`src/rtl/line_edit_ctrl_if.sv`:
```
// Committed-line character stream out of line_edit_ctrl.
// The master drives data/valid/last and the slave returns ready.
interface line_edit_ctrl_if;
    logic [7:0] o_out_char;
    logic       o_out_valid;
    logic       o_out_last;
    logic       i_out_ready;

    modport master (
        output o_out_char,
        output o_out_valid,
        output o_out_last,
        input  i_out_ready
    );

    modport slave (
        input  o_out_char,
        input  o_out_valid,
        input  o_out_last,
        output i_out_ready
    );
endinterface

```
`src/rtl/line_edit_ctrl.sv`:
```
// Line-edit controller: cursor-addressed character buffer with shifting
// insert/delete and a valid/ready commit stream.
// Optional: define LINE_EDIT_CURSOR_WRAP_EN to make left/right wrap.
module line_edit_ctrl #(
    parameter int DEPTH = 16,
    parameter int AW    = 5
) (
    input  logic          clk,
    input  logic          i_sclr,
    input  logic [7:0]    i_ascii,
    input  logic          i_ascii_en,
    input  logic          i_right_en,
    input  logic          i_left_en,
    input  logic          i_down_en,
    input  logic          i_backspace_en,
    input  logic [AW-1:0] i_rd_addr,
    output logic [7:0]    o_rd_data,
    output logic [AW-1:0] o_cursor,
    output logic [AW-1:0] o_len,
    output logic          o_busy,
    output logic          o_drop,
    line_edit_ctrl_if.master out_if
);
    localparam int IW = (DEPTH > 1) ? $clog2(DEPTH) : 1;
    localparam logic [AW-1:0] DEP = AW'(DEPTH);
    localparam logic [AW-1:0] ONE = AW'(1);

    typedef enum logic [1:0] {IDLE, SHIFT_R, SHIFT_L, STREAM} state_t;

    state_t        state;
    state_t        state_nx;
    logic [7:0]    mem [DEPTH];
    logic [AW-1:0] cursor;
    logic [AW-1:0] len;
    logic [AW-1:0] idx;
    logic [AW-1:0] ptr;
    logic [7:0]    ch;
    logic          drop;

    logic [AW-1:0] idx_m1;
    logic [AW-1:0] idx_p1;
    logic [AW-1:0] len_m1;
    logic          any_req;
    logic          take_down;
    logic          take_bs;
    logic          take_ascii;
    logic          take_left;
    logic          take_right;
    logic          last;

    assign idx_m1 = idx - ONE;
    assign idx_p1 = idx + ONE;
    assign len_m1 = len - ONE;
    assign last   = (ptr == len_m1);

    assign any_req = i_ascii_en | i_right_en | i_left_en
                   | i_down_en | i_backspace_en;

    // Fixed priority: down > backspace > ascii > left > right.
    assign take_down  = i_down_en;
    assign take_bs    = ~i_down_en & i_backspace_en;
    assign take_ascii = ~i_down_en & ~i_backspace_en & i_ascii_en;
    assign take_left  = ~i_down_en & ~i_backspace_en & ~i_ascii_en
                      & i_left_en;
    assign take_right = ~i_down_en & ~i_backspace_en & ~i_ascii_en
                      & ~i_left_en & i_right_en;

    assign o_rd_data = (i_rd_addr < DEP) ? mem[i_rd_addr[IW-1:0]] : 8'h00;
    assign o_cursor  = cursor;
    assign o_len     = len;
    assign o_busy    = (state != IDLE);
    assign o_drop    = drop;

    assign out_if.o_out_valid = (state == STREAM);
    assign out_if.o_out_char  = mem[ptr[IW-1:0]];
    assign out_if.o_out_last  = (state == STREAM) & last;

    // State register.
    always_ff @(posedge clk) begin
        if (i_sclr) state <= IDLE;
        else        state <= state_nx;
    end

    // Next-state decode.
    always_comb begin
        state_nx = state;
        unique case (state)
            IDLE: begin
                if (take_down && len != '0)        state_nx = STREAM;
                else if (take_bs && cursor != '0)  state_nx = SHIFT_L;
                else if (take_ascii && len != DEP) state_nx = SHIFT_R;
            end
            SHIFT_R: if (idx == cursor) state_nx = IDLE;
            SHIFT_L: if (idx == len_m1) state_nx = IDLE;
            STREAM:  if (out_if.i_out_ready && last) state_nx = IDLE;
            default: state_nx = IDLE;
        endcase
    end

    // Buffer, cursor/length and shift/stream pointers.
    always_ff @(posedge clk) begin
        if (i_sclr) begin
            for (int i = 0; i < DEPTH; i++) mem[i] <= 8'h00;
            cursor <= '0;
            len    <= '0;
            idx    <= '0;
            ptr    <= '0;
            ch     <= 8'h00;
            drop   <= 1'b0;
        end else begin
            drop <= (state != IDLE) ? any_req : (take_ascii && len == DEP);
            unique case (state)
                IDLE: begin
                    if (take_down) begin
                        ptr <= '0;
                    end else if (take_bs) begin
                        idx <= cursor - ONE;
                    end else if (take_ascii) begin
                        ch  <= i_ascii;
                        idx <= len;
                    end else if (take_left) begin
                        if (cursor != '0) cursor <= cursor - ONE;
`ifdef LINE_EDIT_CURSOR_WRAP_EN
                        else              cursor <= len;
`endif
                    end else if (take_right) begin
                        if (cursor != len) cursor <= cursor + ONE;
`ifdef LINE_EDIT_CURSOR_WRAP_EN
                        else               cursor <= '0;
`endif
                    end
                end
                SHIFT_R: begin
                    if (idx != cursor) begin
                        mem[idx[IW-1:0]] <= mem[idx_m1[IW-1:0]];
                        idx <= idx_m1;
                    end else begin
                        mem[cursor[IW-1:0]] <= ch;
                        cursor <= cursor + ONE;
                        len    <= len + ONE;
                    end
                end
                SHIFT_L: begin
                    if (idx != len_m1) begin
                        mem[idx[IW-1:0]] <= mem[idx_p1[IW-1:0]];
                        idx <= idx_p1;
                    end else begin
                        mem[len_m1[IW-1:0]] <= 8'h00;
                        cursor <= cursor - ONE;
                        len    <= len_m1;
                    end
                end
                STREAM: begin
                    if (out_if.i_out_ready) begin
                        if (last) begin
                            for (int i = 0; i < DEPTH; i++) mem[i] <= 8'h00;
                            cursor <= '0;
                            len    <= '0;
                            ptr    <= '0;
                        end else begin
                            ptr <= ptr + ONE;
                        end
                    end
                end
                default: ;
            endcase
        end
    end
endmodule

```
`src/flat_wrapper.sv`:
```
// flat-port wrapper written by rule: the top's interface ports become plain ports
module line_edit_ctrl_flat 
#(
    parameter int DEPTH = 16,
    parameter int AW    = 5
)
  (clk, i_sclr, i_ascii, i_ascii_en, i_right_en, i_left_en, i_down_en, i_backspace_en, i_rd_addr, o_rd_data, o_cursor, o_len, o_busy, o_drop, out_if_o_out_char, out_if_o_out_valid, out_if_o_out_last, out_if_i_out_ready);
  line_edit_ctrl_if out_if_i ();
  input  logic clk;
  input  logic i_sclr;
  input  logic [7:0] i_ascii;
  input  logic i_ascii_en;
  input  logic i_right_en;
  input  logic i_left_en;
  input  logic i_down_en;
  input  logic i_backspace_en;
  input  logic [AW-1:0] i_rd_addr;
  output logic [7:0] o_rd_data;
  output logic [AW-1:0] o_cursor;
  output logic [AW-1:0] o_len;
  output logic o_busy;
  output logic o_drop;
  output wire logic [$bits(out_if_i.o_out_char)-1:0] out_if_o_out_char;
  output wire logic [$bits(out_if_i.o_out_valid)-1:0] out_if_o_out_valid;
  output wire logic [$bits(out_if_i.o_out_last)-1:0] out_if_o_out_last;
  input wire logic [$bits(out_if_i.i_out_ready)-1:0] out_if_i_out_ready;
  assign out_if_o_out_char = out_if_i.o_out_char;
  assign out_if_o_out_valid = out_if_i.o_out_valid;
  assign out_if_o_out_last = out_if_i.o_out_last;
  assign out_if_i.i_out_ready = out_if_i_out_ready;
  line_edit_ctrl #(.DEPTH(DEPTH), .AW(AW)) u_core (.clk(clk), .i_sclr(i_sclr), .i_ascii(i_ascii), .i_ascii_en(i_ascii_en), .i_right_en(i_right_en), .i_left_en(i_left_en), .i_down_en(i_down_en), .i_backspace_en(i_backspace_en), .i_rd_addr(i_rd_addr), .o_rd_data(o_rd_data), .o_cursor(o_cursor), .o_len(o_len), .o_busy(o_busy), .o_drop(o_drop), .out_if(out_if_i));
endmodule
```
`config.mk`:
```
export PLATFORM = ihp-sg13g2
export DESIGN_NAME = line_edit_ctrl_flat
export DESIGN_NICKNAME = d
export VERILOG_FILES = /design/src/rtl/line_edit_ctrl_if.sv /design/src/rtl/line_edit_ctrl.sv /design/src/flat_wrapper.sv
export SDC_FILE = /design/constraint.sdc
export NUM_CORES = 1
export LEC_CHECK = 0
export BUFFER_PORTS_ARGS = -buffer_cell sg13g2_buf_4
export CAP_MARGIN = 20
export CELL_PAD_IN_SITES_DETAIL_PLACEMENT = 1
export CELL_PAD_IN_SITES_GLOBAL_PLACEMENT = 1
export CORE_MARGIN = 20
export CORE_UTILIZATION = 56
export CTS_CLUSTER_SIZE = 6
export DETAILED_ROUTE_END_ITERATION = 10
export MAX_ROUTING_LAYER = Metal4
export PLACE_DENSITY_LB_ADDON = 0.1
export SKIP_LAST_GASP = 1
export SLEW_MARGIN = 20
export SYNTH_ARGS = -nofsm -noshare
export SYNTH_HDL_FRONTEND = slang
export SYNTH_SLANG_ARGS = --single-unit
```
`constraint.sdc`:
```
create_clock -name clk -period 4.6 [get_ports clk]
set_input_delay 0.46 -clock clk [delete_from_list [all_inputs] [get_ports clk]]
set_output_delay 0.46 -clock clk [all_outputs]
set_load 0.01 [all_outputs]
```
Yosys cells after proc, flatten, opt, wreduce, memory -nomap -nowiden
Memory sizes are Yosys's and may differ from the RTL's. A register that Yosys moved wholly into a read port is not among the register bits.
Index checks and enable logic that the tools add are counted.
Operators by class
  add/sub/neg operators: 7
  $lt $le $gt $ge: 1
  equal/unequal tests: 29
  multiplexer cells: 85
  bitwise operators: 34
  reduce and logical (&&, ||, !) cells: 21
Operators with widths (count)
  $mux 8: 21
  $mux 5: 21
  $pmux 5 s3: 2
  $mux 1: 27
  $reduce_or 8->1: 3
  $or 1x1->1: 21
  $add 5x1->5 const B: 4
  $mux 4: 5
  $pmux 5 s4: 1
  $eq 5x5->1: 3
  $ne 5x5->1: 3
  $sub 5x1->5 const B: 3
  $ne 2x1->1 const B: 7
  $mux 2: 6
  $ne 2x2->1 const B: 6
  $pmux 5 s2: 1
  $reduce_and 10->1: 1
  $reduce_and 5->1: 2
  $reduce_bool 5->1: 2
  $ne 3x1->1 const B: 3
  $and 1x1->1: 8
  $pmux 2 s4: 1
  $reduce_and 4->1: 2
  $reduce_bool 3->1: 2
  other kinds (12): 22
Storage, ports and cells
  bits in registers: 31
  RAM bits: 128
  bits of input ports: 21
  output and inout bits: 30
  word-level logic and storage cells: 185
  memories: 1
Memories
  u_core.mem: depth 16, bits a word 8, rd ports 4, clocked after Yosys merged registers in 1, wr ports 16, RTL line line_edit_ctrl.sv:32  | logic [7:0] mem [DEPTH];

Depth between registers and ports, before layout
Gate-level depths: netlist of run 1.
  depth after elaboration: 11
  mapped depth: 14
  mapped depth without buffers: 7

Least setup slack after synthesis of run 1
No wires, ideal clock.
  path kind: input port to output port
  start point: input port i_rd_addr[2]
  end point: output port o_rd_data[0]
  arrival: 1534 ps
  data required time: 4140 ps
  path slack: 2606 ps
  cell stages on the path: 5
  path buffers: 2
  cells stage by stage: buf_1 buf_1 mux4_1 mux4_1 nor2b_1
On the way
  word-level cells in the longest chain between the ends: 2
  elaborated cells on any way between the ends: 3
  classes of those cells: order compare (1); mux (1); memory (1)
RTL lines
  start: declaration: RTL line flat_wrapper.sv:17  | input logic [AW-1:0] i_rd_addr;
  $mem_v2 16x8 / $lt 5x5->1 (equally long branches)
  $mux 8 (*): RTL line line_edit_ctrl.sv:68  | assign o_rd_data = (i_rd_addr < DEP) ? mem[i_rd_addr[IW-1:0]] : 8'h00;
  end: declaration: RTL line flat_wrapper.sv:18  | output logic [7:0] o_rd_data;
Mark *: on every way between the ends. The rest lies on a longest branch, timed or not.

==> flow_summary_export.csv, run 1 <==
group,metric,value,unit
worst_setup_path,cp-end-kind,"flip-flop",
clocking,cts.repair_timing.setup_buffer_count,0,
job,cap_violations,0,
place,globalplace.congestion,0.607,
global_route,grt_pass1_vias,11030,
sta,tightestPinTransition,0.775,ns
hold_path,min_path_cells,2,
drt,drcViolationCount,0,
worst_setup_path,critical_path.reg2reg.endpoint,"u_core.mem[0][5]",
floorplan,rows,51,
drt,vias_per_cell,7.58,
drt,drt_wl_total,57300,um
floorplan,die_height,236,um
clocking,ctsLongestPathBuffers,3,
floorplan,die_area,55800,um^2
sta,timing.final.setup_violations,0,
synthesis,synthCells,1174,
synthesis,syn_area_cell,18.4,um^2
sta,fin_crit_sh,0.678,
sta,post-route-min-period,3.12,ns
pwr,leakage,0.813,uW
drt,detailedRoute.firstPassIterationCount,5,
cells_and_area,fin_nets,1448,
place,portBuffers,50,
clocking,post_cts.resized_instances,0,
worst_setup_path,cp_max_fo,8,
worst_setup_path,most_frequent_cell_on_the_critical_path,"sg13g2_buf_1",
clocking,root_buffer,"sg13g2_buf_8",
place,placedInstanceArea,23200,um^2
sta,max_slew_violation_count,0,
floorplan,placeable_core_area,37800,um^2
drt,postRouteAntennaNets,0,
cells_and_area,post-route-cell-area,24800,um^2
clocking,numCtsBuffers,49,
worst_setup_path,timing_worst_setup_path_type,"flip-flop to flip-flop",
cells_and_area,antenna_cells_inserted,0,
clocking,clk_pin_slew,0.03,ns
worst_setup_path,critPathMaxStageDelay,0.38,ns
synthesis,seq_area_frac_synth,0.371,
synthesis,synth.lib_cells_used.distinct,34,
pwr,vdd.ir_drop.worst,3180,uV
sta,maxClockFrequency,0.321,GHz
place,post-place-cells,1376,
hold_path,hold_start,"i_sclr",
clocking,clock_latency,0.38,ns
cells_and_area,area_growth_syn_to_layout,14.9,%
drt,dr.first_iter.drc_count,855,
synthesis,syn_area,21500,um^2
synthesis,dominantRegCellSynth,"sg13g2_dfrbpq_1",
pwr,power.density_cell_area,203,nW/um^2
clocking,cts_max_level,5,
sta,grt_setup_unrepaired,"no",
floorplan,initial_core_utilization,0.571,
clocking,cts.sink_count,163,
drt,route.detailed.wl_per_inst,40.1,um
worst_setup_path,cp.arrival,3.35,ns
run_status,violations,"fanout limit",
cells_and_area,layoutNonFillerInstCount,1428,
floorplan,io_pins,51,
floorplan,tap_cells,0,
drt,vias,10818,
worst_setup_path,cp.required,4.83,ns
worst_setup_path,crit_path_top_delay_cell,"sg13g2_buf_1",
sta,finalHoldViolations,0,
sta,slew_margin_rel,0.691,
synthesis,postSynthRegisterBits,163,
global_route,grt_util_all_layers,0.188,
worst_setup_path,path_cells,"buf_1, buf_1, buf_1, buf_1, buf_1, buf_1, mux4_1, a22oi_1, nand4_1, nand3_1, buf_1, o21ai_1",
global_route,antenna_violations_before_repair,0,
worst_setup_path,ff2ff_path_depth,12,
worst_setup_path,critical_path.reg2reg.startpoint,"u_core.idx[1]",
clocking,tritoncts,"done",
place,dpl.hpwl,41400,um
worst_setup_path,reg2reg_slack,1.48,ns
global_route,largest_net_degree_at_the_start_of_global_routing,17,
run_status,result_of_the_run,"finished, violations left",
sta,drv_fanout,1,
synthesis,synth.yosys.warnings,1,
sta,tns,0,ns
global_route,globalRouteOverflowTotal,0,
sta,final_setup_skew,0.00912,ns
hold_path,hold_path_end,"u_core.idx[1]",
cells_and_area,drive_above_1_share,0.0735,
clocking,cts_hold_buffers,0,
global_route,grt_first_pass_wirelength,86100,um
floorplan,fp.dieW,236,um
worst_setup_path,sort_of_element_at_the_start_of_the_critical_path,"flip-flop",
hold_path,timing.hold.worst.class,"input port to flip-flop",
==> placed cells by master, fill, tap and decap left out, drive strengths merged, types with 6 or more instances in the layout <==
master / instances
a21o: 8
a21oi: 47
a221oi: 15
a22oi: 37
and2: 31
buf: 231
dfrbpq: 163
inv: 27
mux2: 27
mux4: 140
nand2: 55
nand2b: 10
nand3: 154
nand4: 9
nor2: 52
nor2b: 27
nor3: 19
nor4: 10
o21ai: 141
or2: 17
or3: 6
tiehi: 163
xnor2: 14
xor2: 14
==> cell type report <==
type                    instances  area, um^2
inverters                      24         131
fillers                      2286       13000
clock inverters                 3        16.3
tie cells                     163        1180
multi-input cells             844       12300
flip-flops and latches        163        7990
clock buffers                  49        1500
repair buffers                182        1680
==> flip-flops by register name (all words and copies together) (netlist names), named ones only <==
| name | count |
|---|---|
| u_core.state | 2 |
| u_core.o_drop | 1 |
| u_core.ch | 8 |
| u_core.mem | 128 |
| u_core.idx | 5 |
| u_core.ptr | 5 |
| u_core.o_cursor | 5 |
| u_core.o_len | 5 |
==> worst max-delay path by stage <==
| stage | depth (start not counted) | to | startpoint | slack [ns] |
|---|---|---|---|---|
| 2_1_floorplan | 5 | o_rd_data[0] | i_rd_addr[2] | 2.61 |
| 3_3_place_gp | 13 | u_core.mem[6][5] | u_core.idx[1] | 1.71 |
| 3_5_place_dp | 13 | u_core.mem[0][5] | u_core.idx[1] | 1.57 |
| 4_1_cts | 13 | u_core.mem[0][5] | u_core.idx[1] | 1.52 |
| 5_1_grt | 12 | u_core.mem[7][5] | u_core.idx[1] | 1.32 |
| 6_report | 12 | u_core.mem[0][5] | u_core.idx[1] | 1.48 |
==> report_power, final <==
| group | total [uW] | switching (uW) | internal, uW |
|---|---|---|---|
| sequential | 2030 | 54.6 | 1980 |
| combinational | 1470 | 717 | 750 |
| clock | 1540 | 502 | 1030 |
| total | 5040 | 1270 | 3760 |
==> synthesized netlist by cell type, types with 3 or more instances <==
library cell | n | area (um^2)
sg13g2_a21oi_1 | 47 | 426
sg13g2_buf_1 | 107 | 777
sg13g2_nor3_1 | 17 | 154
sg13g2_inv_1 | 24 | 131
sg13g2_nor2b_1 | 27 | 245
sg13g2_nand3b_1 | 5 | 63.5
sg13g2_xnor2_1 | 14 | 203
sg13g2_dfrbpq_1 | 163 | 7990
sg13g2_or3_1 | 6 | 76.2
sg13g2_mux2_1 | 27 | 490
sg13g2_a22oi_1 | 37 | 401
sg13g2_and3_1 | 3 | 38.1
sg13g2_mux4_1 | 140 | 5330
sg13g2_nand2b_1 | 10 | 90.7
sg13g2_or2_1 | 17 | 154
sg13g2_nor4_2 | 3 | 65.3
sg13g2_buf_8 | 3 | 70.8
sg13g2_a21o_1 | 8 | 102
sg13g2_nor4_1 | 7 | 76.2
sg13g2_a221oi_1 | 15 | 218
sg13g2_nand2_1 | 54 | 392
sg13g2_xor2_1 | 14 | 203
sg13g2_and2_1 | 31 | 281
sg13g2_nor2_1 | 52 | 377
sg13g2_buf_2 | 26 | 236
sg13g2_buf_4 | 6 | 87.1
sg13g2_nand4_1 | 9 | 98.0
sg13g2_o21ai_1 | 141 | 1280
sg13g2_nand3_1 | 154 | 1400
==> critical path: cells and delay by family (launching register included) <==
| kind | cells | cell delay [ns] |
|---|---|---|
| AOI/OAI and AO/OA | 2 | 0.22 |
| buffers and inverters | 7 | 1.85 |
| DFF | 1 | 0.24 |
| muxes | 1 | 0.26 |
| and+or+nand+nor | 2 | 0.39 |
==> layer usage <==
layer | vias up | global-route usage | wire [um]
Metal5 | - | - | 0
Metal4 | 0 | 0.00725 | 3570
Metal3 | 464 | 0.201 | 24200
Metal2 | 5314 | 0.351 | 29500
Metal1 | 5040 | - | -
==> cell families after synthesis <==
| group | count (synthesis) | synth area share |
|---|---|---|
| simple gates | 401 | 0.167 |
| compound gates | 248 | 0.113 |
| mux | 167 | 0.270 |
| buf+inv | 166 | 0.0604 |
| flops | 163 | 0.371 |
| xor+xnor | 28 | 0.0189 |
| other cells | 1 | 0.000337 |
==> stage by stage <==
step                setup WS, ns  hold slack (ns)  total power [uW]   util
floorplan                   2.61            0.279              3200      -
global placement            1.71            0.315              3460  0.615
detailed placement          1.57            0.321              3480  0.615
CTS                         1.52            0.247              5010  0.656
global route                1.32            0.237              5180  0.656
finish                      1.48            0.263              5040  0.656
No activity file was read; power rests on OpenSTA's default activity.
==> inputs of run 2 (changes only) <==
--- a/config.mk
+++ b/config.mk
@@ -10,7 +10,7 @@
 export CELL_PAD_IN_SITES_DETAIL_PLACEMENT = 1
 export CELL_PAD_IN_SITES_GLOBAL_PLACEMENT = 1
 export CORE_MARGIN = 20
-export CORE_UTILIZATION = 56
+export CORE_UTILIZATION = 52
 export CTS_CLUSTER_SIZE = 6
 export DETAILED_ROUTE_END_ITERATION = 10
 export MAX_ROUTING_LAYER = Metal4
==> constraint.sdc (replaced) <==
create_clock -name clk -period 3 [get_ports clk]
set_input_delay 0.3 -clock clk [delete_from_list [all_inputs] [get_ports clk]]
set_output_delay 0.3 -clock clk [all_outputs]
set_load 0.01 [all_outputs]
==> run 2 against run 1 <==
  * The flow still finishes with violations (fanout limit)
  * Flip-flop and latch count stayed put
  * Register-to-register slack worse by 1.0 ns
  * Maximum frequency is 22% higher
  * Non-clock buffer count is 23 higher
  * Hold slack worse by 0.16 ns
  * Combinational power is 57% higher
  * Global-route usage is 1.5 points lower
  * Critical path depth is 1 lower
  * Count of clock-buffer cells in the layout stayed put
  * Critical path type unchanged
==> flow_summary_export.csv, run 2 (synthesis results as in run 1) <==
group,metric,value,unit
hold_path,hold_start,"i_ascii[0]",
sta,fin_crit_sh,0.855,
cells_and_area,antenna_cells_inserted,0,
drt,route.detailed.wl_per_inst,38.5,um
global_route,largest_net_degree_at_the_start_of_global_routing,17,
clocking,clock_latency,0.37,ns
worst_setup_path,cp.arrival,2.79,ns
global_route,grt_pass1_vias,10815,
drt,drcViolationCount,0,
clocking,cts.repair_timing.setup_buffer_count,0,
floorplan,rows,53,
global_route,antenna_violations_before_repair,0,
worst_setup_path,cp_max_fo,8,
pwr,power.density_cell_area,311,nW/um^2
hold_path,min_path_cells,3,
worst_setup_path,crit_path_top_delay_cell,"sg13g2_buf_1",
floorplan,tap_cells,0,
worst_setup_path,critical_path_buf_inv_count,5,
floorplan,initial_core_utilization,0.530,
drt,metal3_wirelength,25200,um
drt,route.layer.metal2.wl,28300,um
floorplan,placeable_core_area,40700,um^2
run_status,violations,"fanout limit",
run_status,result_of_the_run,"finished, violations left",
clocking,cts_hold_buffers,0,
sta,drv_fanout,1,
worst_setup_path,cp-end-kind,"flip-flop",
clocking,ctsLongestPathBuffers,3,
clocking,post_cts.resized_instances,0,
cells_and_area,layoutNonFillerInstCount,1451,
worst_setup_path,critical_path_cell_count,11,
worst_setup_path,reg2reg_slack,0.44,ns
cells_and_area,num-fill-cells,2510,
clocking,clk_pin_slew,0.03,ns
floorplan,fp.dieW,244,um
floorplan,die_height,244,um
sta,final.hold.worst_slack,0.101,ns
drt,detailedRoute.firstPassIterationCount,4,
drt,dr.first_iter.drc_count,793,
cells_and_area,sequential_area,7990,um^2
global_route,globalRouteOverflowTotal,0,
worst_setup_path,sort_of_element_at_the_start_of_the_critical_path,"flip-flop",
global_route,grt_first_pass_wirelength,84100,um
sta,post-route-min-period,2.56,ns
drt,wl_metal4,2390,um
cells_and_area,area_growth_syn_to_layout,15.8,%
worst_setup_path,crit_family,"buffers and inverters",
cells_and_area,largest_register_ff_count,128,
place,portBuffers,50,
sta,slew_margin_rel,0.757,
drt,drt_wl_total,55900,um
cells_and_area,multiInputGateArea,12300,um^2
job,cap_violations,0,
place,dpl.hpwl,41800,um
worst_setup_path,critPathMaxStageDelay,0.36,ns
pwr,vdd.ir_drop.worst,7290,uV
cells_and_area,most-common-layout-cells,"163 x sg13g2_dfrbpq_1, 163 x sg13g2_tiehi, 154 x sg13g2_nand3_1, 144 x sg13g2_buf_1, 141 x sg13g2_o21ai_1",
sta,tightestPinTransition,0.609,ns
hold_path,timing.hold.worst.class,"input port to flip-flop",
sta,max_slew_violation_count,0,
pwr,leakage,0.990,uW
clocking,cts.sink_count,163,
sta,finalHoldViolations,0,
sta,tns,0,ns
worst_setup_path,path_cells,"buf_1, buf_2, buf_1, buf_1, mux4_1, nand3_1, nand3_1, or2_1, nand3_1, buf_1, o21ai_1",
clocking,cts_max_level,5,
place,post-place-cells,1399,
worst_setup_path,ff2ff_path_depth,11,
drt,vias,10515,
cells_and_area,drive_above_1_share,0.0799,
worst_setup_path,launching_instance_or_port_of_the_critical_path,"u_core.idx[1]",
worst_setup_path,most_frequent_cell_on_the_critical_path,"sg13g2_buf_1",
sta,timing.final.setup_violations,0,
floorplan,die_area,59300,um^2
drt,postRouteAntennaNets,0,
clocking,tritoncts,"done",
floorplan,io_pins,51,
cells_and_area,max_flop_register,"u_core.mem",
cells_and_area,top_regs,"u_core.mem x128, u_core.ch x8",
clocking,numCtsBuffers,49,
worst_setup_path,critical_path.reg2reg.endpoint,"u_core.mem[0][4]",
sta,grt_setup_unrepaired,"no",
global_route,grt_util_all_layers,0.173,
hold_path,hold_path_end,"u_core.ch[0]",
place,globalplace.congestion,0.624,
sta,final_setup_skew,0.00592,ns
worst_setup_path,cp.required,3.23,ns
drt,vias_per_cell,7.25,
sta,maxClockFrequency,0.390,GHz
worst_setup_path,timing_worst_setup_path_type,"flip-flop to flip-flop",
worst_setup_path,critical_path.reg2reg.startpoint,"u_core.idx[1]",
cells_and_area,fin_nets,1471,
clocking,root_buffer,"sg13g2_buf_8",
==> run 2: cell count changes in the layout (fill, tap and decap cells not counted), sizes merged <==
cell | previous run | this run
buf | 231 | 254
==> run 2: stage by stage <==
step / worst slack, ns / total power (uW) / instance area, um^2 / utilization
floorplan: 1.17 / 4910 / 22700 / -
global placement: 0.672 / 5360 / 23400 / 0.576
finish: 0.436 / 7770 / 25000 / 0.614
detailed placement: 0.578 / 5380 / 23400 / 0.576
CTS: 0.490 / 7730 / 25000 / 0.614
global route: 0.337 / 8000 / 25000 / 0.614
==> run 2: power by group <==
group | total, uW | internal, uW | switching [uW]
Clock | 2350 | 1580 | 766
Sequential | 3110 | 3030 | 75.6
Combinational | 2310 | 1170 | 1140
==> run 2: area by class of cell <==
| type | instances | share of cell area |
|---|---|---|
| Clock inverter | 3 | 0.000654 |
| Clock buffer | 49 | 0.0603 |
| Timing Repair Buffer | 205 | 0.0755 |
| Inverter | 24 | 0.00523 |
| Tie cell | 163 | 0.0474 |
| Sequential cell | 163 | 0.320 |
| Multi-Input combinational cell | 844 | 0.491 |
==> run 2: worst max path at each step <==
| stage | to | slack, ns |
|---|---|---|
| final | u_core.mem[0][4] | 0.44 |
| after global routing | u_core.mem[4][4] | 0.34 |
| after CTS | u_core.mem[0][4] | 0.49 |
| after detailed placement | u_core.mem[0][4] | 0.58 |
| after global placement | u_core.mem[5][5] | 0.67 |
| after floorplan | u_core.mem[10][0] | 1.17 |
==> run 2: per-layer routing <==
layer / global-route usage / part of all wire
Metal2: 0.313 / 0.51
Metal3: 0.196 / 0.45
Metal4: 0.00371 / 0.043
Metal5: - / 0
==> run 2: tightest hold or removal path, stage by stage <==
cell            delay [ns]
sg13g2_buf_4          0.06
sg13g2_nand2_1        0.03
sg13g2_a21oi_1        0.05
==> inputs of run 3 (changes only) <==
==> constraint.sdc (replaced) <==
create_clock -name clk -period 2.9 [get_ports clk]
set_input_delay 0.29 -clock clk [delete_from_list [all_inputs] [get_ports clk]]
set_output_delay 0.29 -clock clk [all_outputs]
set_load 0.01 [all_outputs]
==> run 3 against run 2 <==
  * The flow still finishes with violations (fanout limit)
  * Flip-flop and latch count unchanged
  * Clock skew up 0.015 ns
  * Combinational power up 3%
  * Non-clock buffer count down 10
  * Count of clock-buffer cells in the layout unchanged
  * Cell count down 0.69%
  * Critical endpoint is now u_core.mem[4][7]
  * Largest power group unchanged
==> flow_summary_export.csv, run 3 (synthesis results as in run 1) <==
group,metric,value,unit
worst_setup_path,cp.arrival,2.66,ns
drt,route.layer.metal2.wl,29900,um
worst_setup_path,critical_path.reg2reg.endpoint,"u_core.mem[4][7]",
sta,tns,0,ns
drt,vias,10527,
pwr,power.density_cell_area,323,nW/um^2
cells_and_area,top_regs,"u_core.mem x128, u_core.ch x8",
clocking,numCtsBuffers,49,
place,portBuffers,50,
cells_and_area,final_core_utilization,0.612,
cells_and_area,largest_register_ff_count,128,
run_status,result_of_the_run,"finished, violations left",
drt,wl_metal4,2520,um
place,globalplace.congestion,0.627,
drt,metal3_wirelength,24600,um
hold_path,hold_start,"i_ascii[2]",
sta,maxClockFrequency,0.410,GHz
cells_and_area,layoutNonFillerInstCount,1441,
pwr,power.share.combinational,0.297,
pwr,leakage,0.986,uW
clocking,post_cts.resized_instances,0,
clocking,cts.repair_timing.setup_buffer_count,0,
run_status,violations,"fanout limit",
job,cap_violations,0,
global_route,globalRouteOverflowTotal,0,
sta,drv_fanout,1,
sta,finalHoldViolations,0,
clocking,cts.sink_count,163,
sta,timing.final.setup_violations,0,
pwr,share_clk_of_total_power,0.304,
clocking,clk_pin_slew,0.03,ns
pwr,vdd.ir_drop.worst,10900,uV
worst_setup_path,sort_of_element_at_the_start_of_the_critical_path,"flip-flop",
clocking,ctsLongestPathBuffers,3,
global_route,grt_first_pass_wirelength,85600,um
sta,max_slew_violation_count,0,
place,post-place-cells,1389,
drt,detailedRoute.firstPassIterationCount,5,
worst_setup_path,crit_family,"buffers and inverters",
worst_setup_path,path_cells,"buf_1, buf_1, buf_1, buf_1, mux4_1, nand3_1, nand3_1, or2_1, nand3_1, buf_1, o21ai_1",
floorplan,die_area,59300,um^2
cells_and_area,area_growth_syn_to_layout,15.5,%
cells_and_area,antenna_cells_inserted,0,
floorplan,fp.dieW,244,um
pwr,internal_power,5990,uW
cells_and_area,drive_above_1_share,0.0854,
floorplan,tap_cells,0,
cells_and_area,most-common-layout-cells,"163 x sg13g2_dfrbpq_1, 163 x sg13g2_tiehi, 154 x sg13g2_nand3_1, 141 x sg13g2_o21ai_1, 140 x sg13g2_mux4_1",
drt,dr.first_iter.drc_count,853,
hold_path,timing.hold.worst.class,"input port to flip-flop",
hold_path,hold_path_end,"u_core.ch[2]",
floorplan,initial_core_utilization,0.530,
sta,final.hold.worst_slack,0.0837,ns
worst_setup_path,timing_worst_setup_path_type,"flip-flop to flip-flop",
sta,fin_crit_sh,0.841,
sta,slew_margin_rel,0.762,
worst_setup_path,cp-end-kind,"flip-flop",
worst_setup_path,crit_path_top_delay_cell,"sg13g2_buf_1",
drt,postRouteAntennaNets,0,
worst_setup_path,critPathMaxStageDelay,0.37,ns
floorplan,placeable_core_area,40700,um^2
floorplan,rows,53,
global_route,antenna_violations_before_repair,0,
sta,post-route-min-period,2.44,ns
cells_and_area,fin_nets,1461,
global_route,grt_util_all_layers,0.178,
worst_setup_path,most_frequent_cell_on_the_critical_path,"sg13g2_buf_1",
sta,final_setup_skew,0.0205,ns
pwr,total_switching_power,2060,uW
place,dpl.hpwl,42200,um
global_route,largest_net_degree_at_the_start_of_global_routing,17,
sta,tightestPinTransition,0.596,ns
clocking,root_buffer,"sg13g2_buf_8",
pwr,sw_frac_of_total,0.256,
pwr,design_power_total,8050,uW
worst_setup_path,ff2ff_path_depth,11,
worst_setup_path,critical_path_buf_inv_count,5,
global_route,grt_pass1_vias,10812,
cells_and_area,max_flop_register,"u_core.mem",
worst_setup_path,reg2reg_slack,0.46,ns
floorplan,io_pins,51,
worst_setup_path,critical_path.reg2reg.startpoint,"u_core.idx[0]",
worst_setup_path,cp_max_fo,8,
clocking,tritoncts,"done",
pwr,p_seq_frac,0.400,
sta,grt_setup_unrepaired,"no",
clocking,cts_hold_buffers,0,
drt,drcViolationCount,0,
clocking,clock_latency,0.39,ns
drt,route.detailed.wl_per_inst,39.6,um
worst_setup_path,cp.required,3.12,ns
floorplan,die_height,244,um
clocking,cts_max_level,5,
drt,vias_per_cell,7.31,
hold_path,min_path_cells,3,
drt,drt_wl_total,57000,um
[run 3: cell count changes in the layout (fill, tap and decap cells not counted), sizes merged]
cell / change
buf: -10
[run 3: worst max path at each step]
stage / cells past startpoint / end / from
3_5_place_dp: 10 / u_core.mem[1][7] / u_core.idx[0]
2_1_floorplan: 11 / u_core.mem[10][0] / u_core.o_len[0]
4_1_cts: 11 / u_core.mem[1][7] / u_core.idx[0]
5_1_grt: 11 / u_core.mem[1][7] / u_core.idx[1]
6_report: 11 / u_core.mem[4][7] / u_core.idx[0]
3_3_place_gp: 11 / u_core.mem[2][7] / u_core.idx[0]
[run 3: power groups by stage]
stage	clock, uW	sequential [uW]	combinational [uW]
after CTS	2450	3220	2340
after global placement	0	3240	2310
final	2440	3220	2390
after floorplan	0	3190	1890
after detailed placement	0	3240	2330
after global routing	2560	3220	2510
[run 3: through the flow]
stage / area [um^2] / setup slack [ns]
6_report: 24900 / 0.461
2_1_floorplan: 22700 / 1.07
3_3_place_gp: 23400 / 0.620
4_1_cts: 24900 / 0.471
5_1_grt: 24900 / 0.289
3_5_place_dp: 23400 / 0.521
[run 3: layer usage]
layer,share of wire,vias to the layer above,track usage
Metal1,-,5063,-
Metal2,0.52,5117,0.330
Metal3,0.43,347,0.194
Metal4,0.044,0,0.00423
Metal5,0,-,-
[run 3: worst reg2reg max path, stage by stage, from the launching register on]
cell             delay (ns)
sg13g2_dfrbpq_1        0.23
sg13g2_buf_1           0.20
sg13g2_buf_1           0.32
sg13g2_buf_1           0.37
sg13g2_buf_1           0.27
sg13g2_mux4_1          0.15
sg13g2_nand3_1         0.10
sg13g2_nand3_1         0.07
sg13g2_or2_1           0.07
sg13g2_nand3_1         0.16
sg13g2_buf_1           0.20
sg13g2_o21ai_1         0.13
[run 3: layout make-up]
cell class	instances	area, um^2
clock inverters	3	16.3
flip-flops and latches	163	7990
clock buffers	49	1500
inverters	24	131
repair buffers	195	1820
multi-input cells	844	12300
tie cells	163	1180
fillers	2527	15800
